===== src/rtl/coh_noc_pkg.sv =====
// Shared types for the coherent NoC error logging path.
// Error codes, log entry layout and interrupt FSM states.
package coh_noc_pkg;

    typedef enum logic [7:0] {
        NONE            = 8'h00,
        CRC_MISMATCH    = 8'h01,
        TIMEOUT         = 8'h02,
        INVALID_OPCODE  = 8'h03,
        INVALID_VC      = 8'h04,
        BUFFER_OVERFLOW = 8'h05,
        PROTOCOL        = 8'h06
    } error_code_e;

    // Payload of one log entry; the timestamp is appended next to it
    // in storage because its width is a per-instance parameter.
    typedef struct packed {
        logic [7:0]  code;
        logic [11:0] txn_id;
        logic [47:0] addr;
    } err_log_entry_t;

    localparam int ENTRY_W = $bits(err_log_entry_t);

    typedef enum logic [1:0] {
        IRQ_IDLE,
        IRQ_PEND,
        IRQ_HOLD
    } irq_state_e;

    function automatic logic is_event(input logic v,
                                      input logic [7:0] code);
        return v && (code != NONE);
    endfunction

endpackage


===== src/rtl/err_log_fifo.sv =====
// Synchronous FIFO holding error log entries.
// Ports: push/wdata write the tail, pop/rdata read the head, count = occupancy.
module err_log_fifo #(
    parameter int DEPTH = 8,
    parameter int W     = 8
) (
    input  logic                     clk,
    input  logic                     rst_n,
    input  logic                     push,
    input  logic                     pop,
    input  logic [W-1:0]             wdata,
    output logic [W-1:0]             rdata,
    output logic [$clog2(DEPTH):0]   count
);

    localparam int AW = $clog2(DEPTH);
    localparam int CW = AW + 1;

    logic [W-1:0]  mem [DEPTH];
    logic [AW-1:0] wr_ptr;
    logic [AW-1:0] rd_ptr;
    logic          do_pop;
    logic          do_push;
    logic          empty;
    logic          full;

    assign empty   = (count == '0);
    assign full    = (count == CW'(DEPTH));
    assign do_pop  = pop && !empty;
    // A full FIFO still accepts a write when the head leaves this cycle.
    assign do_push = push && (!full || do_pop);

    // Empty FIFO shows zeros rather than stale storage.
    assign rdata = empty ? '0 : mem[rd_ptr];

    always_ff @(posedge clk) begin
        if (do_push) begin
            mem[wr_ptr] <= wdata;
        end
    end

    // Pointers wrap naturally since DEPTH is a power of two.
    always_ff @(posedge clk or negedge rst_n) begin
        if (!rst_n) begin
            wr_ptr <= '0;
            rd_ptr <= '0;
            count  <= '0;
        end else begin
            if (do_push) begin
                wr_ptr <= wr_ptr + AW'(1);
            end
            if (do_pop) begin
                rd_ptr <= rd_ptr + AW'(1);
            end
            unique case ({do_push, do_pop})
                2'b10:   count <= count + CW'(1);
                2'b01:   count <= count - CW'(1);
                default: count <= count;
            endcase
        end
    end

endmodule


===== src/rtl/error_log_queue.sv =====
// Error log queue: timestamps error events into a FIFO, tracks drops,
// and raises a level interrupt with an ack holdoff.
// Ports: err_* event in, rd_* head entry out with rd_ready pop,
// count/overflow/drop_count status, clr_overflow, irq_en/irq_ack/irq.
module error_log_queue
    import coh_noc_pkg::*;
#(
    parameter int DEPTH          = 8,
    parameter int TS_WIDTH       = 16,
    parameter int HOLDOFF_CYCLES = 64
) (
    input  logic                     clk,
    input  logic                     rst_n,
    input  logic                     err_valid,
    input  logic [7:0]               err_code,
    input  logic [11:0]              err_txn_id,
    input  logic [47:0]              err_addr,
    output logic                     rd_valid,
    input  logic                     rd_ready,
    output logic [7:0]               rd_code,
    output logic [11:0]              rd_txn_id,
    output logic [47:0]              rd_addr,
    output logic [TS_WIDTH-1:0]      rd_timestamp,
    output logic [$clog2(DEPTH):0]   count,
    output logic                     overflow,
    output logic [7:0]               drop_count,
    input  logic                     clr_overflow,
    input  logic                     irq_en,
    input  logic                     irq_ack,
    output logic                     irq
);

    localparam int AW = $clog2(DEPTH);
    localparam int CW = AW + 1;
    localparam int FW = ENTRY_W + TS_WIDTH;
    localparam int TW = (HOLDOFF_CYCLES > 1) ? $clog2(HOLDOFF_CYCLES) : 1;

    logic [TS_WIDTH-1:0] ts;
    logic                accept;
    logic                pop;
    logic                full;
    logic                drop;
    logic                fifo_push;
    err_log_entry_t      wr_entry;
    err_log_entry_t      rd_entry;
    logic [FW-1:0]       wdata;
    logic [FW-1:0]       rdata;
    irq_state_e          state_q;
    irq_state_e          state_d;
    logic [TW-1:0]       timer_q;

    assign accept    = is_event(err_valid, err_code);
    assign rd_valid  = (count != '0);
    assign pop       = rd_valid && rd_ready;
    assign full      = (count == CW'(DEPTH));
    assign drop      = accept && full && !pop;
    assign fifo_push = accept && !drop;

    assign wr_entry = '{code: err_code, txn_id: err_txn_id, addr: err_addr};
    assign wdata    = {wr_entry, ts};

    err_log_fifo #(
        .DEPTH (DEPTH),
        .W     (FW)
    ) u_fifo (
        .clk   (clk),
        .rst_n (rst_n),
        .push  (fifo_push),
        .pop   (pop),
        .wdata (wdata),
        .rdata (rdata),
        .count (count)
    );

    assign rd_entry     = rdata[FW-1:TS_WIDTH];
    assign rd_timestamp = rdata[TS_WIDTH-1:0];
    assign rd_code      = rd_entry.code;
    assign rd_txn_id    = rd_entry.txn_id;
    assign rd_addr      = rd_entry.addr;

    always_ff @(posedge clk or negedge rst_n) begin
        if (!rst_n) begin
            ts <= '0;
        end else begin
            ts <= ts + TS_WIDTH'(1);
        end
    end

    // A drop wins over a simultaneous clear and restarts the count at 1.
    always_ff @(posedge clk or negedge rst_n) begin
        if (!rst_n) begin
            overflow   <= 1'b0;
            drop_count <= '0;
        end else if (drop) begin
            overflow <= 1'b1;
            if (clr_overflow) begin
                drop_count <= 8'd1;
            end else if (drop_count != 8'hFF) begin
                drop_count <= drop_count + 8'd1;
            end
        end else if (clr_overflow) begin
            overflow   <= 1'b0;
            drop_count <= '0;
        end
    end

    always_ff @(posedge clk or negedge rst_n) begin
        if (!rst_n) begin
            state_q <= IRQ_IDLE;
            timer_q <= '0;
        end else begin
            state_q <= state_d;
            if (state_q == IRQ_PEND && state_d == IRQ_HOLD) begin
                timer_q <= TW'(HOLDOFF_CYCLES - 1);
            end else if (state_q == IRQ_HOLD && timer_q != '0) begin
                timer_q <= timer_q - TW'(1);
            end
        end
    end

    // HOLD leaves as the timer steps down to zero, so HOLD plus the
    // single IDLE cycle keep irq low for exactly HOLDOFF_CYCLES.
    always_comb begin
        state_d = state_q;
        unique case (state_q)
            IRQ_IDLE: begin
                if (irq_en && (rd_valid || overflow)) begin
                    state_d = IRQ_PEND;
                end
            end
            IRQ_PEND: begin
                if (!irq_en) begin
                    state_d = IRQ_IDLE;
                end else if (irq_ack) begin
                    state_d = IRQ_HOLD;
                end
            end
            IRQ_HOLD: begin
                if (timer_q <= TW'(1)) begin
                    state_d = IRQ_IDLE;
                end
            end
            default: state_d = IRQ_IDLE;
        endcase
    end

    always_comb begin
        irq = (state_q == IRQ_PEND);
    end

endmodule


===== config.mk =====
export PLATFORM = asap7
export DESIGN_NAME = error_log_queue
export DESIGN_NICKNAME = d
export VERILOG_FILES = /design/src/rtl/coh_noc_pkg.sv /design/src/rtl/err_log_fifo.sv /design/src/rtl/error_log_queue.sv
export SDC_FILE = /design/constraint.sdc
export NUM_CORES = 1
export LEC_CHECK = 0
export BUFFER_PORTS_ARGS = -buffer_cell BUFx2_ASAP7_75t_R
export CAP_MARGIN = 20
export CORE_ASPECT_RATIO = 0.75
export CORE_MARGIN = 2.5
export CORE_UTILIZATION = 57
export CORNER = WC
export CTS_CLUSTER_DIAMETER = 25
export DETAILED_ROUTE_END_ITERATION = 7
export HOLD_SLACK_MARGIN = 10.0
export MAX_ROUTING_LAYER = M5
export PLACE_DENSITY = 0.81
export SYNTH_ARGS = -nofsm -noshare
export SYNTH_HDL_FRONTEND = slang
export SYNTH_SLANG_ARGS = --single-unit

===== constraint.sdc =====
# times in ps, capacitances in fF
create_clock -name clk -period 550 [get_ports clk]
set_clock_uncertainty 5 [all_clocks]
set_input_delay 110 -clock clk [delete_from_list [all_inputs] [get_ports clk]]
set_output_delay 110 -clock clk [all_outputs]
set_load 1 [all_outputs]

# Yosys cells after proc, flatten, opt, wreduce, memory -nomap -nowiden
# Memories as Yosys holds them, arrays and structs flattened.
# Index checks and enable logic that the tools add are counted.
dict set report totals {
  register_bits 43
  ram_bits 672
  in_bits 75
  out_inout_bits 99
  wordCells 67
  n_memories 1
}
# memory depth width read_ports rd_clocked_by_memory_dff write_ports line_no
set mem_list {}
lappend mem_list {u_fifo.mem 8 84 1 0 1 err_log_fifo.sv:19} ;# logic [W-1:0] mem [DEPTH];
dict set report op_classes {
  n_addsub 7
  order_cmp 1
  eq_ne 7
  mux 17
  n_reduce_logical 26
}
# op count
set ops {}
lappend ops {{84-bit 2-to-1 mux} 1}
lappend ops {{8-bit 2-to-1 mux} 4}
lappend ops {{16-bit by 1-bit adder with 16-bit output (second input constant)} 1}
lappend ops {{6-bit 2-to-1 mux} 2}
lappend ops {{1-bit logical AND} 10}
lappend ops {{8-bit by 1-bit adder with 8-bit output (second input constant)} 1}
lappend ops {{2-bit 2-to-1 mux} 4}
lappend ops {{8-bit inequality test (second input constant)} 1}
lappend ops {{4-bit one-hot mux with 2 select lines} 1}
lappend ops {{2-bit nonzero test} 4}
lappend ops {{8-bit nonzero test} 1}
lappend ops {{3-bit by 1-bit adder with 3-bit output (second input constant)} 2}
lappend ops {{2-bit == test (second input constant)} 3}
lappend ops {{6-bit by 1-bit <= comparator with 1-bit output (second input constant)} 1}
lappend ops {{2-bit one-hot mux with 3 select lines} 1}
lappend ops {{6-bit nonzero test} 1}
lappend ops {{6-bit by 1-bit subtractor with 6-bit output (second input constant)} 1}
lappend ops {{4-bit by 1-bit adder with 4-bit output (second input constant)} 1}
lappend ops {{2-bit by 1-bit == test with 1-bit output (second input constant)} 2}
lappend ops {{4-bit == test (second input constant)} 1}
lappend ops {{1-bit logical NOT} 4}
lappend ops {{4-bit logical NOT} 1}
lappend ops {{1-bit 2-to-1 mux} 4}
lappend ops {{4-bit nonzero test} 1}
lappend ops {{4 further kinds} 5}

# Logic depth before layout (Yosys ltp)
# Gate-level depths: netlist (run 1).
dict set report depth {
  depth_word 9
  depth_mapped 10
  mapped_depth_nobuf 9
}

# By module
# Synthesis (run 1) repeated with hierarchy kept, for this count alone.
dict set report hier_totals {
  hier_cells 3979
  hier_area_um2 499.482
}
# mod instances cells_each area_per_inst_um2 seq_area_each_um2
set modules_own_cells {}
lappend modules_own_cells {err_log_fifo 1 3803 474.040 199.746}
lappend modules_own_cells {error_log_queue 1 176 25.442 12.510}

# Worst setup path before layout (run 1)
# No wires, ideal clock.
dict set report synth_timing {
  kind {register to output}
  start {register u_fifo.rd_ptr[0]}
  end {output port rd_code[5]}
  arrival_time_ps 420.2
  required_ps 435.0
  setup_slack_ps 14.8
  stages_incl_launch_ff 8
  path_buffers 5
  cell_sequence {DFFASRHQNx1 > BUFx2 > BUFx2 > BUFx2 > BUFx2 > AO21x1 > OA211x2 > BUFx2}
}
dict set report synth_via {
  elab_chain_len 2
}
# element line_no
set synth_rtl {}
lappend synth_rtl {{start, declared} err_log_fifo.sv:21} ;# logic [AW-1:0] rd_ptr;
lappend synth_rtl {{start signal, assigned} err_log_fifo.sv:53} ;# rd_ptr <= rd_ptr + AW'(1);
lappend synth_rtl {{memory 8 x 84 bit} --}
lappend synth_rtl {{84-bit 2-to-1 mux} err_log_fifo.sv:34} ;# assign rdata = empty ? '0 : mem[rd_ptr];
lappend synth_rtl {{end, declared} error_log_queue.sv:20} ;# output logic [7:0] rd_code,
# Every way passes these cells.

# Final worst setup path (run 1)
dict set report layout_timing {
  start {register u_fifo.rd_ptr[1]}
  end {output port rd_addr[44]}
}
dict set report layout_via {
  elab_chain_len 2
}
# element line_no
set layout_rtl {}
lappend layout_rtl {{memory 8 x 84 bit} --}
lappend layout_rtl {{84-bit 2-to-1 mux} err_log_fifo.sv:34}
lappend layout_rtl {{end, declared} error_log_queue.sv:22} ;# output logic [47:0] rd_addr,
# Every way passes these cells.

==> run_results.csv, run 1 <==
group,metric,value,unit
status,status,"complete, but fails checks",
status,violations,"setup timing",
timing,rsz0062_at_grt,"yes",
global_routing,grt_max_degree,85,
cts,cts_made_buffers,38,
cts,clkLatencyLatePin,140,ps
cts,cts_tree,"built",
floorplanning,start_util,58.0,%
logic_synthesis,ys_seq_area_share,43.9,%
power,finalPower,6790,uW
worst_setup_path,max_stage_delay,112,ps
floorplanning,die_w,38.6,um
cts,htreeDepth,2,
logic_synthesis,syn_area_per_cell,0.125,um2
logic_synthesis,synthArstFlopShare,6.01,%
logic_synthesis,yosysTopAreaCell,"DFFHQNx1",
floorplanning,dieArea,0.00117,mm2
placement,place.gp.congestion,0.612,
power,power_density,13000,mW/mm2
cts,cts-root-buf,"BUFx8",
cts,clock_sinks,715,
worst_setup_path,timing.critical_path.to,"rd_addr[44]",
power,p_leak,6.38,uW
worst_setup_path,arrival,582,ps
timing,fin_crit_sh,127,%
final_layout,diodes,0,
worst_setup_path,reg2reg_depth,6,
worst_setup_path,crit_fanout,31,
final_layout,syn_to_final_growth,8.26,%
final_layout,fin_util,62.8,%
logic_synthesis,synth_warnings,1,
worst_setup_path,cp-startpoint,"u_fifo.rd_ptr[1]$_DFFE_PN0P_",
route,ant_nets,0,
timing,max_freq,1440,MHz
cts,cts_buffer_depth,3,
power,ir_drop,4.39,mV
worst_setup_path,critPathRequiredTime,435,ps
route,wl,10.4,mm
timing,maxSlewHeadroom,24.3,%
floorplanning,ios,174,
placement,hpwl,6.87,mm
global_routing,grtUsageTotal,13.4,%
timing,tns,-10943,ps
global_routing,grt_pass1_wl,15.8,mm
route,drc,0,
logic_synthesis,synth_seq_cells,715,
timing,hold_viol_final,0,
timing,finalMaxSlewViolations,0,
timing,worst_slack,-147,ps
cts,clk_pin_slew_worst_paths,29,ps
global_routing,grt_pass1_vias,29131,
logic_synthesis,syn_area,483,um2
timing,fin_hold_ws,16.7,ps
final_layout,layout-drive-gt1-share,31.6,%
route,wl_per_cell,2.44,um
timing,worstMarginPinSlew,242,ps
logic_synthesis,yosys-top-cells-area,"DFFHQNx1, AO21x1, OA211x2",
route,vias,33077,
floorplanning,die_h,30.2,um
floorplanning,fp.coreArea,833,um2
worst_setup_path,reg2reg_slack,20,ps
worst_setup_path,critical_path.slowest_cell,"DFFASRHQNx1",
floorplanning,row_count,92,
worst_setup_path,timing.rr.start,"u_fifo.count[1]$_DFFE_PN0P_",
worst_setup_path,start_kind,"flop",
placement,io_buffers,173,
route,drtPass1Iterations,4,
logic_synthesis,netlist_top_cells_count,"AO21x1, DFFHQNx1, INVx1",
timing,fin_crit,697,ps
route,viasPerCell,7.79,
route,drt_iter0_markers,844,
logic_synthesis,synth_flop_cell,"DFFHQNx1",
worst_setup_path,cp-end-kind,"output port",
flow_run,cap_violations,0,
timing,setup_violations,85,
hold_path,hold_class,"in2reg",
logic_synthesis,synth_top_area_share,40.5,%
worst_setup_path,worst_r2r_endpoint,"u_fifo.mem[3][60]$_DFFE_PP_",
global_routing,grt_overflow,0,
logic_synthesis,ys_types,31,
final_layout,nets,4062,
worst_setup_path,critical_path_class,"reg2out",
logic_synthesis,synthCells,3868,
logic_synthesis,synth_most_common_cell,"AO21x1",
worst_setup_path,path_cells,"BUFx6f > BUFx6f > OA211x2 > OR3x1 > OA211x2 > BUFx2",
-- cells by family (layout without fill, tap and decap cells) --
logic type / Yosys count / in the layout / synth area share [%]
compound gates: 1169 / 1169 / 23.9
xor+xnor: 23 / 23 / 0.763
buf+inv: 743 / 849 / 9.22
fa+ha+maj: 1 / 1 / 0.0422
flops: 715 / 715 / 43.9
simple gates: 1216 / 1216 / 22.1
other cells: 1 / 43 / 0.00905
-- layer usage --
metal,GRT usage (%),wire length [um]
M7,-,0
M6,-,0
M5,1.60,230
M4,2.36,1300
M3,20.1,4800
M2,25.9,4040
-- final cells by class --
| cell class | count | area [um2] |
|---|---|---|
| tie | 43 | 1.88 |
| tap | 231 | 6.74 |
| clock inverter | 10 | 0.948 |
| inverter | 365 | 16.2 |
| timing repair buffer | 414 | 42.4 |
| fill | 4230 | 310 |
| sequential | 715 | 212 |
| clock buffer | 60 | 15.9 |
| multi-input combinational | 2409 | 227 |
-- stage by stage --
| step | std cells | area [um2] | setup slack, ps |
|---|---|---|---|
| after floorplan | 3910 | 485 | 14.8 |
| after global placement | 4113 | 496 | -7.37 |
| after detailed placement | 4113 | 496 | -13.5 |
| after CTS | 4234 | 519 | -147 |
| after global routing | 4247 | 523 | -165 |
| final | 4247 | 523 | -147 |
-- flip-flops by register name (all words and copies together) (netlist names) --
name and flops:
u_fifo.count 4, drop_count 8, u_fifo.wr_ptr 3, overflow 1
u_fifo.mem 672, timer_q 6, ts 16, state_q 2
u_fifo.rd_ptr 3
-- where the power goes --
group | switching, uW | internal [uW]
sequential | 341 | 2290
combinational | 1450 | 1800
clock | 422 | 483
total | 2210 | 4570
-- worst max-delay path: cells and delay by family, from the launching register on --
| kind | cells | cell delay (ps) |
|---|---|---|
| AOI/OAI and AO/OA | 2 | 127 |
| buffers and inverters | 3 | 143 |
| DFF | 1 | 112 |
| and+or+nand+nor | 1 | 46 |
-- cell usage in the layout, fill, tap and decap left out, types with 6 or more instances in the layout --
| cell type | count |
|---|---|
| NOR2x1 | 346 |
| OAI21x1 | 11 |
| BUFx2 | 232 |
| TIEHIx1 | 43 |
| OR3x1 | 119 |
| OR4x1 | 9 |
| BUFx3 | 69 |
| BUFx6f | 77 |
| INVx1 | 361 |
| OA211x2 | 337 |
| OA21x2 | 70 |
| AO21x1 | 682 |
| BUFx16f | 36 |
| DFFASRHQNx1 | 43 |
| DFFHQNx1 | 672 |
| NAND2x1 | 337 |
| XOR2x2 | 11 |
| BUFx4f | 11 |
| AOI21x1 | 67 |
| AND4x1 | 9 |
| AND2x2 | 334 |
| OR2x2 | 6 |
| BUFx10 | 9 |
| BUFx12f | 25 |
| XNOR2x2 | 12 |
| AND3x1 | 38 |
-- worst min path at each step --
stage | startpoint | slack (ps) | depth (start not counted) | end
after floorplan | ts[0]$_DFF_PN0_ | 70 | 0 | ts[0]$_DFF_PN0_
after global placement | u_fifo.mem[6][6]$_DFFE_PP_ | 73 | 1 | u_fifo.mem[6][6]$_DFFE_PP_
after detailed placement | u_fifo.mem[4][4]$_DFFE_PP_ | 74 | 1 | u_fifo.mem[4][4]$_DFFE_PP_
after CTS | err_addr[46] | 10 | 2 | u_fifo.mem[0][62]$_DFFE_PP_
after global routing | err_addr[46] | 10 | 2 | u_fifo.mem[5][62]$_DFFE_PP_
final | err_addr[30] | 17 | 2 | u_fifo.mem[6][46]$_DFFE_PP_
-- what timing repair did --
action	4_1_cts	5_1_grt
hold buffers	43	8
setup buffers	6	1
resized for setup	49	86
pin swaps	4	17
setup endpoints to repair	85	85
endpoints found under the hold margin	118	13
cloned	2	4
No activity file was read; power rests on OpenSTA's default activity.
==> run 2: changes to the inputs <==
--- a/config.mk
+++ b/config.mk
@@ -9,13 +9,13 @@
 export CAP_MARGIN = 20
 export CORE_ASPECT_RATIO = 0.75
 export CORE_MARGIN = 2.5
-export CORE_UTILIZATION = 57
+export CORE_UTILIZATION = 56
 export CORNER = WC
 export CTS_CLUSTER_DIAMETER = 25
 export DETAILED_ROUTE_END_ITERATION = 7
 export HOLD_SLACK_MARGIN = 10.0
 export MAX_ROUTING_LAYER = M5
-export PLACE_DENSITY = 0.81
+export PLACE_DENSITY = 0.83
 export SYNTH_ARGS = -nofsm -noshare
 export SYNTH_HDL_FRONTEND = slang
 export SYNTH_SLANG_ARGS = --single-unit
==> constraint.sdc (replaced) <==
# times in ps, capacitances in fF
create_clock -name clk -period 595 [get_ports clk]
set_clock_uncertainty 5 [all_clocks]
set_input_delay 119 -clock clk [delete_from_list [all_inputs] [get_ports clk]]
set_output_delay 119 -clock clk [all_outputs]
set_load 1 [all_outputs]
==> run 2 against run 1 <==
Against the previous run: utilization down 0.57 points; register-to-register slack about the same; critical endpoint is now rd_addr[19]; clock-buffer cell count down 3; worst hold slack better by 4.2 ps; critical path depth up 2; first-iteration DRC count up 1.1%; the flow still finishes with violations (setup timing); non-clock buffer count down 4; die area up 1.5%; final cell count about the same; largest cell class unchanged; sequential power down 7.6%.
==> run_results.csv, run 2 (same netlist as run 1, synthesis figures left out) <==
group,metric,value,unit
worst_setup_path,crit_fanout,8,
final_layout,syn_to_final_growth,9.49,%
worst_setup_path,critPathRequiredTime,471,ps
status,status,"complete, but fails checks",
final_layout,final_cell_mix,"AO21x1, DFFHQNx1, INVx1",
final_layout,reg_top3,"u_fifo.mem x672, ts x16, drop_count x8",
timing,worst_slack,-109,ps
timing,fin_hold_ws,20.9,ps
placement,dp_cells,4101,
timing,tns,-7944,ps
route,wl,11.0,mm
timing,fin_crit_sh,118,%
final_layout,largest_reg_flops,672,
timing,finalMaxSlewViolations,0,
cts,clk_pin_slew_worst_paths,28,ps
final_layout,regMostFlops,"u_fifo.mem",
worst_setup_path,cp-end-kind,"output port",
final_layout,nets,4060,
floorplanning,fp.coreArea,850,um2
route,drc,0,
floorplanning,dieArea,0.00118,mm2
worst_setup_path,max_stage_delay,94,ps
floorplanning,start_util,56.8,%
timing,fin_crit,704,ps
worst_setup_path,critical_path_class,"reg2out",
route,viasPerCell,7.94,
timing,worstMarginPinSlew,306,ps
placement,placed_cell_area,493,um2
floorplanning,row_count,93,
hold_path,hold_class,"in2reg",
power,power_density,12200,mW/mm2
final_layout,diodes,0,
global_routing,grt_pass1_vias,29244,
worst_setup_path,path_cells,"BUFx3 > BUFx12f > INVx13 > BUFx12f > OA211x2 > OR3x1 > OA211x2 > BUFx3",
route,vias,33684,
placement,dp_slack,16.0,ps
global_routing,grt_pass1_wl,16.2,mm
global_routing,grt_overflow,0,
route,wl_per_cell,2.59,um
status,violations,"setup timing",
power,ir_drop,4.47,mV
cts,cts_made_buffers,39,
route,drt_iter0_markers,853,
power,p_leak,6.50,uW
cts,cts_tree,"built",
cts,cts-root-buf,"BUFx8",
timing,maxSlewHeadroom,4.42,%
final_layout,final_common_cell,"AO21x1",
timing,rsz0062_at_grt,"yes",
timing,setup_violations,84,
placement,hpwl,6.81,mm
worst_setup_path,arrival,580,ps
final_layout,layout-drive-gt1-share,31.7,%
global_routing,grt_max_degree,85,
floorplanning,ios,174,
cts,clock_sinks,715,
worst_setup_path,critical_path.slowest_cell,"DFFASRHQNx1",
route,ant_nets,0,
route,drtPass1Iterations,4,
cts,htreeDepth,2,
floorplanning,die_w,38.9,um
placement,io_buffers,173,
timing,hold_viol_final,0,
timing,max_freq,1420,MHz
final_layout,stdcell_count,4244,
flow_run,cap_violations,0,
final_layout,design_area,529,um2
worst_setup_path,start_kind,"flop",
cts,clkLatencyLatePin,139,ps
global_routing,grtUsageTotal,13.7,%
cts,cts_buffer_depth,3,
floorplanning,die_h,30.4,um
placement,place.gp.congestion,0.600,
[run 2: cell count changes in the layout (fill, tap and decap cells not counted), sizes merged]
cell / change
CKINVDC: +1
INV: +1
BUF: -7
[run 2: critical path: cells and delay by family (launching register included)]
| family | cells | cell delay [ps] |
|---|---|---|
| DFF | 1 | 94 |
| and+or+nand+nor | 1 | 54 |
| AOI/OAI and AO/OA | 2 | 119 |
| buffers and inverters | 5 | 162 |
[run 2: through the flow]
stage               power [uW]  util [%]
floorplan                 4900         -
detailed placement        5310      58.0
finish                    6460      62.2
CTS                       6350      61.5
global route              6680      62.2
global placement          5280      58.0
[run 2: path summary, 6_finish.rpt]
check | from | cells after the start | to | slack (ps)
worst max-delay path | u_fifo.rd_ptr[1]$_DFFE_PN0P_ | 8 | rd_addr[19] | -109
worst min-delay path | err_addr[27] | 2 | u_fifo.mem[0][43]$_DFFE_PP_ | 21
worst max register to register | u_fifo.count[0]$_DFFE_PN0P_ | 7 | u_fifo.mem[3][61]$_DFFE_PP_ | 21
worst min register to register | u_fifo.mem[6][10]$_DFFE_PP_ | 1 | u_fifo.mem[6][10]$_DFFE_PP_ | 74
max in group asynchronous | rst_n | 3 | ts[1]$_DFF_PN0_ | 400
min in group asynchronous | rst_n | 2 | timer_q[1]$_DFFE_PN0P_ | 33
[run 2: repair_timing]
item,4_1_cts,5_1_grt
hold endpoints to repair,28,0
endpoints found under the setup margin,85,85
setup buffers,18,8
gates cloned,24,21
gates resized for setup,224,99
pin swaps,20,50
hold buffers,5,0
[run 2: metal layers]
layer	vias to the layer above	part of all wire, %	track usage, %	routed length [um]
M2	18357	38	26.5	4130
M5	0	2.8	1.93	305
M3	2300	46	20.3	5060
M1	12801	-	-	-
M7	-	0	-	0
M6	0	0	-	0
M4	226	14	2.45	1500
[run 2: cell type report]
class	instances	area (um2)
Inverter	365	16.4
Timing Repair inverter	1	0.219
Clock inverter	11	1.28
Timing Repair Buffer	410	48.7
Fill cell	4169	321
Tie cell	43	1.88
Tap cell	233	6.79
Sequential cell	715	212
Multi-Input combinational cell	2409	227
Clock buffer	57	14.6
[run 2: power by group]
group | switching [uW] | internal [uW]
Clock | 388 | 406
Combinational | 1420 | 1820
Sequential | 312 | 2120
==> run 3: changes to the inputs <==
--- a/config.mk
+++ b/config.mk
@@ -9,13 +9,13 @@
 export CAP_MARGIN = 20
 export CORE_ASPECT_RATIO = 0.75
 export CORE_MARGIN = 2.5
-export CORE_UTILIZATION = 56
+export CORE_UTILIZATION = 55
 export CORNER = WC
 export CTS_CLUSTER_DIAMETER = 25
 export DETAILED_ROUTE_END_ITERATION = 7
 export HOLD_SLACK_MARGIN = 10.0
 export MAX_ROUTING_LAYER = M5
-export PLACE_DENSITY = 0.83
+export PLACE_DENSITY = 0.81
 export SYNTH_ARGS = -nofsm -noshare
 export SYNTH_HDL_FRONTEND = slang
 export SYNTH_SLANG_ARGS = --single-unit
==> run 3 against run 2 <==
Against the previous run: the flow still finishes with violations (setup timing); clock-buffer cell count increased by 1; worst hold slack got worse by 0.56 ps; die area increased by 1.6%; non-clock buffer count decreased by 5; wire length increased by 1.2%; worst setup slack got worse by 1.8 ps; critical path depth unchanged; power increased by 0.52%; sequential share of layout area decreased by 0.065 points; register-to-register slack improved by 9.7 ps; clock power decreased by 0.8%; sequential power about the same; critical endpoint is now rd_txn_id[9].
==> run_results.csv, run 3 (same netlist as run 1, synthesis figures left out) <==
group,metric,value,unit
power,ir_drop,4.30,mV
timing,worst_slack,-110,ps
worst_setup_path,critical_path.slowest_cell,"DFFASRHQNx1",
power,p_leak,6.54,uW
final_layout,regMostFlops,"u_fifo.mem",
floorplanning,die_h,30.7,um
route,viasPerCell,7.97,
global_routing,grt_pass1_vias,29212,
cts,clock_sinks,715,
floorplanning,die_w,39.2,um
cts,clkLatencyLatePin,138,ps
status,status,"complete, but fails checks",
floorplanning,fp.coreArea,868,um2
floorplanning,dieArea,0.00120,mm2
cts,cts_tree,"built",
worst_setup_path,timing.critical_path.buf_inv,4,
final_layout,layout-drive-gt1-share,31.7,%
final_layout,reg_top3,"u_fifo.mem x672, ts x16, drop_count x8",
worst_setup_path,reg2reg_depth,7,
worst_setup_path,max_stage_delay,97,ps
cts,cts_made_buffers,38,
global_routing,grt_overflow,0,
worst_setup_path,arrival,581,ps
timing,maxSlewHeadroom,34.5,%
timing,worstMarginPinSlew,210,ps
worst_setup_path,timing.rr.start,"u_fifo.count[0]$_DFFE_PN0P_",
placement,io_buffers,173,
cts,clk_pin_slew_worst_paths,25,ps
power,power_density,12300,mW/mm2
worst_setup_path,crit_fanout,23,
timing,max_freq,1420,MHz
global_routing,grt_pass1_wl,16.3,mm
cts,htreeDepth,2,
final_layout,fin_util,61.1,%
status,violations,"setup timing",
final_layout,stdcell_count,4239,
timing,rsz0062_at_grt,"yes",
route,drc,0,
route,drt_iter0_markers,988,
worst_setup_path,cp-end-kind,"output port",
flow_run,cap_violations,0,
hold_path,hold_class,"in2async",
timing,hold_viol_final,0,
timing,fin_crit,705,ps
worst_setup_path,start_kind,"flop",
final_layout,largest_reg_flops,672,
route,ant_nets,0,
cts,cts_buffer_depth,3,
route,vias,33766,
placement,place.gp.congestion,0.582,
final_layout,final_common_cell,"AO21x1",
global_routing,grt_max_degree,85,
placement,dp_cells,4096,
floorplanning,row_count,94,
floorplanning,ios,174,
route,drtPass1Iterations,4,
timing,finalMaxSlewViolations,0,
route,wl,11.1,mm
placement,dp_slack,17.9,ps
cts,cts-root-buf,"BUFx8",
worst_setup_path,critical_path_class,"reg2out",
final_layout,diodes,0,
worst_setup_path,reg2reg_slack,30,ps
final_layout,syn_to_final_growth,9.67,%
final_layout,nets,4053,
worst_setup_path,worst_r2r_endpoint,"u_fifo.mem[3][77]$_DFFE_PP_",
worst_setup_path,critPathRequiredTime,471,ps
route,wl_per_cell,2.63,um
worst_setup_path,cpLargestDelayFamily,"buffers and inverters",
final_layout,final_cell_mix,"AO21x1, DFFHQNx1, INVx1",
placement,hpwl,6.76,mm
timing,fin_crit_sh,119,%
worst_setup_path,path_cells,"BUFx10 > BUFx12f > BUFx12f > NAND2x1 > OA211x2 > AO21x1 > OA211x2 > BUFx3",
floorplanning,start_util,55.7,%
timing,setup_violations,84,
global_routing,grtUsageTotal,13.6,%
[run 3: repair_timing]
item                       CTS  global route
setup buffers               15            13
hold buffers                 5             0
setup endpoints to repair   85            85
hold endpoints to repair    22             0
gates cloned                20            25
gates resized for setup    208           154
pin swaps                   19            64
[run 3: worst max path at each step]
stage,start,to,slack [ps],cells past startpoint
after CTS,u_fifo.rd_ptr[1]$_DFFE_PN0P_,rd_code[5],-108,8
after detailed placement,err_code[1],u_fifo.count[0]$_DFFE_PN0P_,18,7
final,u_fifo.rd_ptr[1]$_DFFE_PN0P_,rd_txn_id[9],-110,8
after global placement,u_fifo.rd_ptr[1]$_DFFE_PN0P_,rd_addr[18],22,6
after global routing,u_fifo.rd_ptr[0]$_DFFE_PN0P_,rd_txn_id[6],-127,8
after floorplan,u_fifo.rd_ptr[0]$_DFFE_PN0P_,rd_code[5],51,7
[run 3: through the flow]
| stage | TNS (ps) | hold WS, ps | power [uW] | area [um2] |
|---|---|---|---|---|
| floorplan | 0 | 70.4 | 4900 | 485 |
| global placement | 0 | 73.3 | 5280 | 493 |
| detailed placement | 0 | 74.3 | 5310 | 493 |
| CTS | -8319 | 15.3 | 6310 | 521 |
| global route | -9620 | 14.1 | 6710 | 530 |
| finish | -8075 | 20.3 | 6500 | 530 |
[run 3: power by group]
group / total [uW] / leakage [uW] / switching, uW / internal, uW
combinational: 3280 / 4.08 / 1430 / 1840
clock: 789 / 0.324 / 381 / 408
sequential: 2430 / 2.14 / 313 / 2120
[run 3: area by class of cell]
class / count / area [um2]
clock buffer: 58 / 14.8
clock inverter: 8 / 0.627
fill: 4218 / 337
inverter: 365 / 16.3
multi-input combinational: 2409 / 227
sequential: 715 / 212
tap: 236 / 6.88
tie: 43 / 1.88
timing repair buffer: 405 / 50.2
[run 3: metal layers]
layer | vias up | routed length, um | track usage [%]
M1 | 12786 | - | -
M2 | 18460 | 4170 | 25.9
M3 | 2307 | 5250 | 21.1
M4 | 213 | 1460 | 2.20
M5 | 0 | 256 | 1.60
M6 | 0 | 0 | -
M7 | - | 0 | -
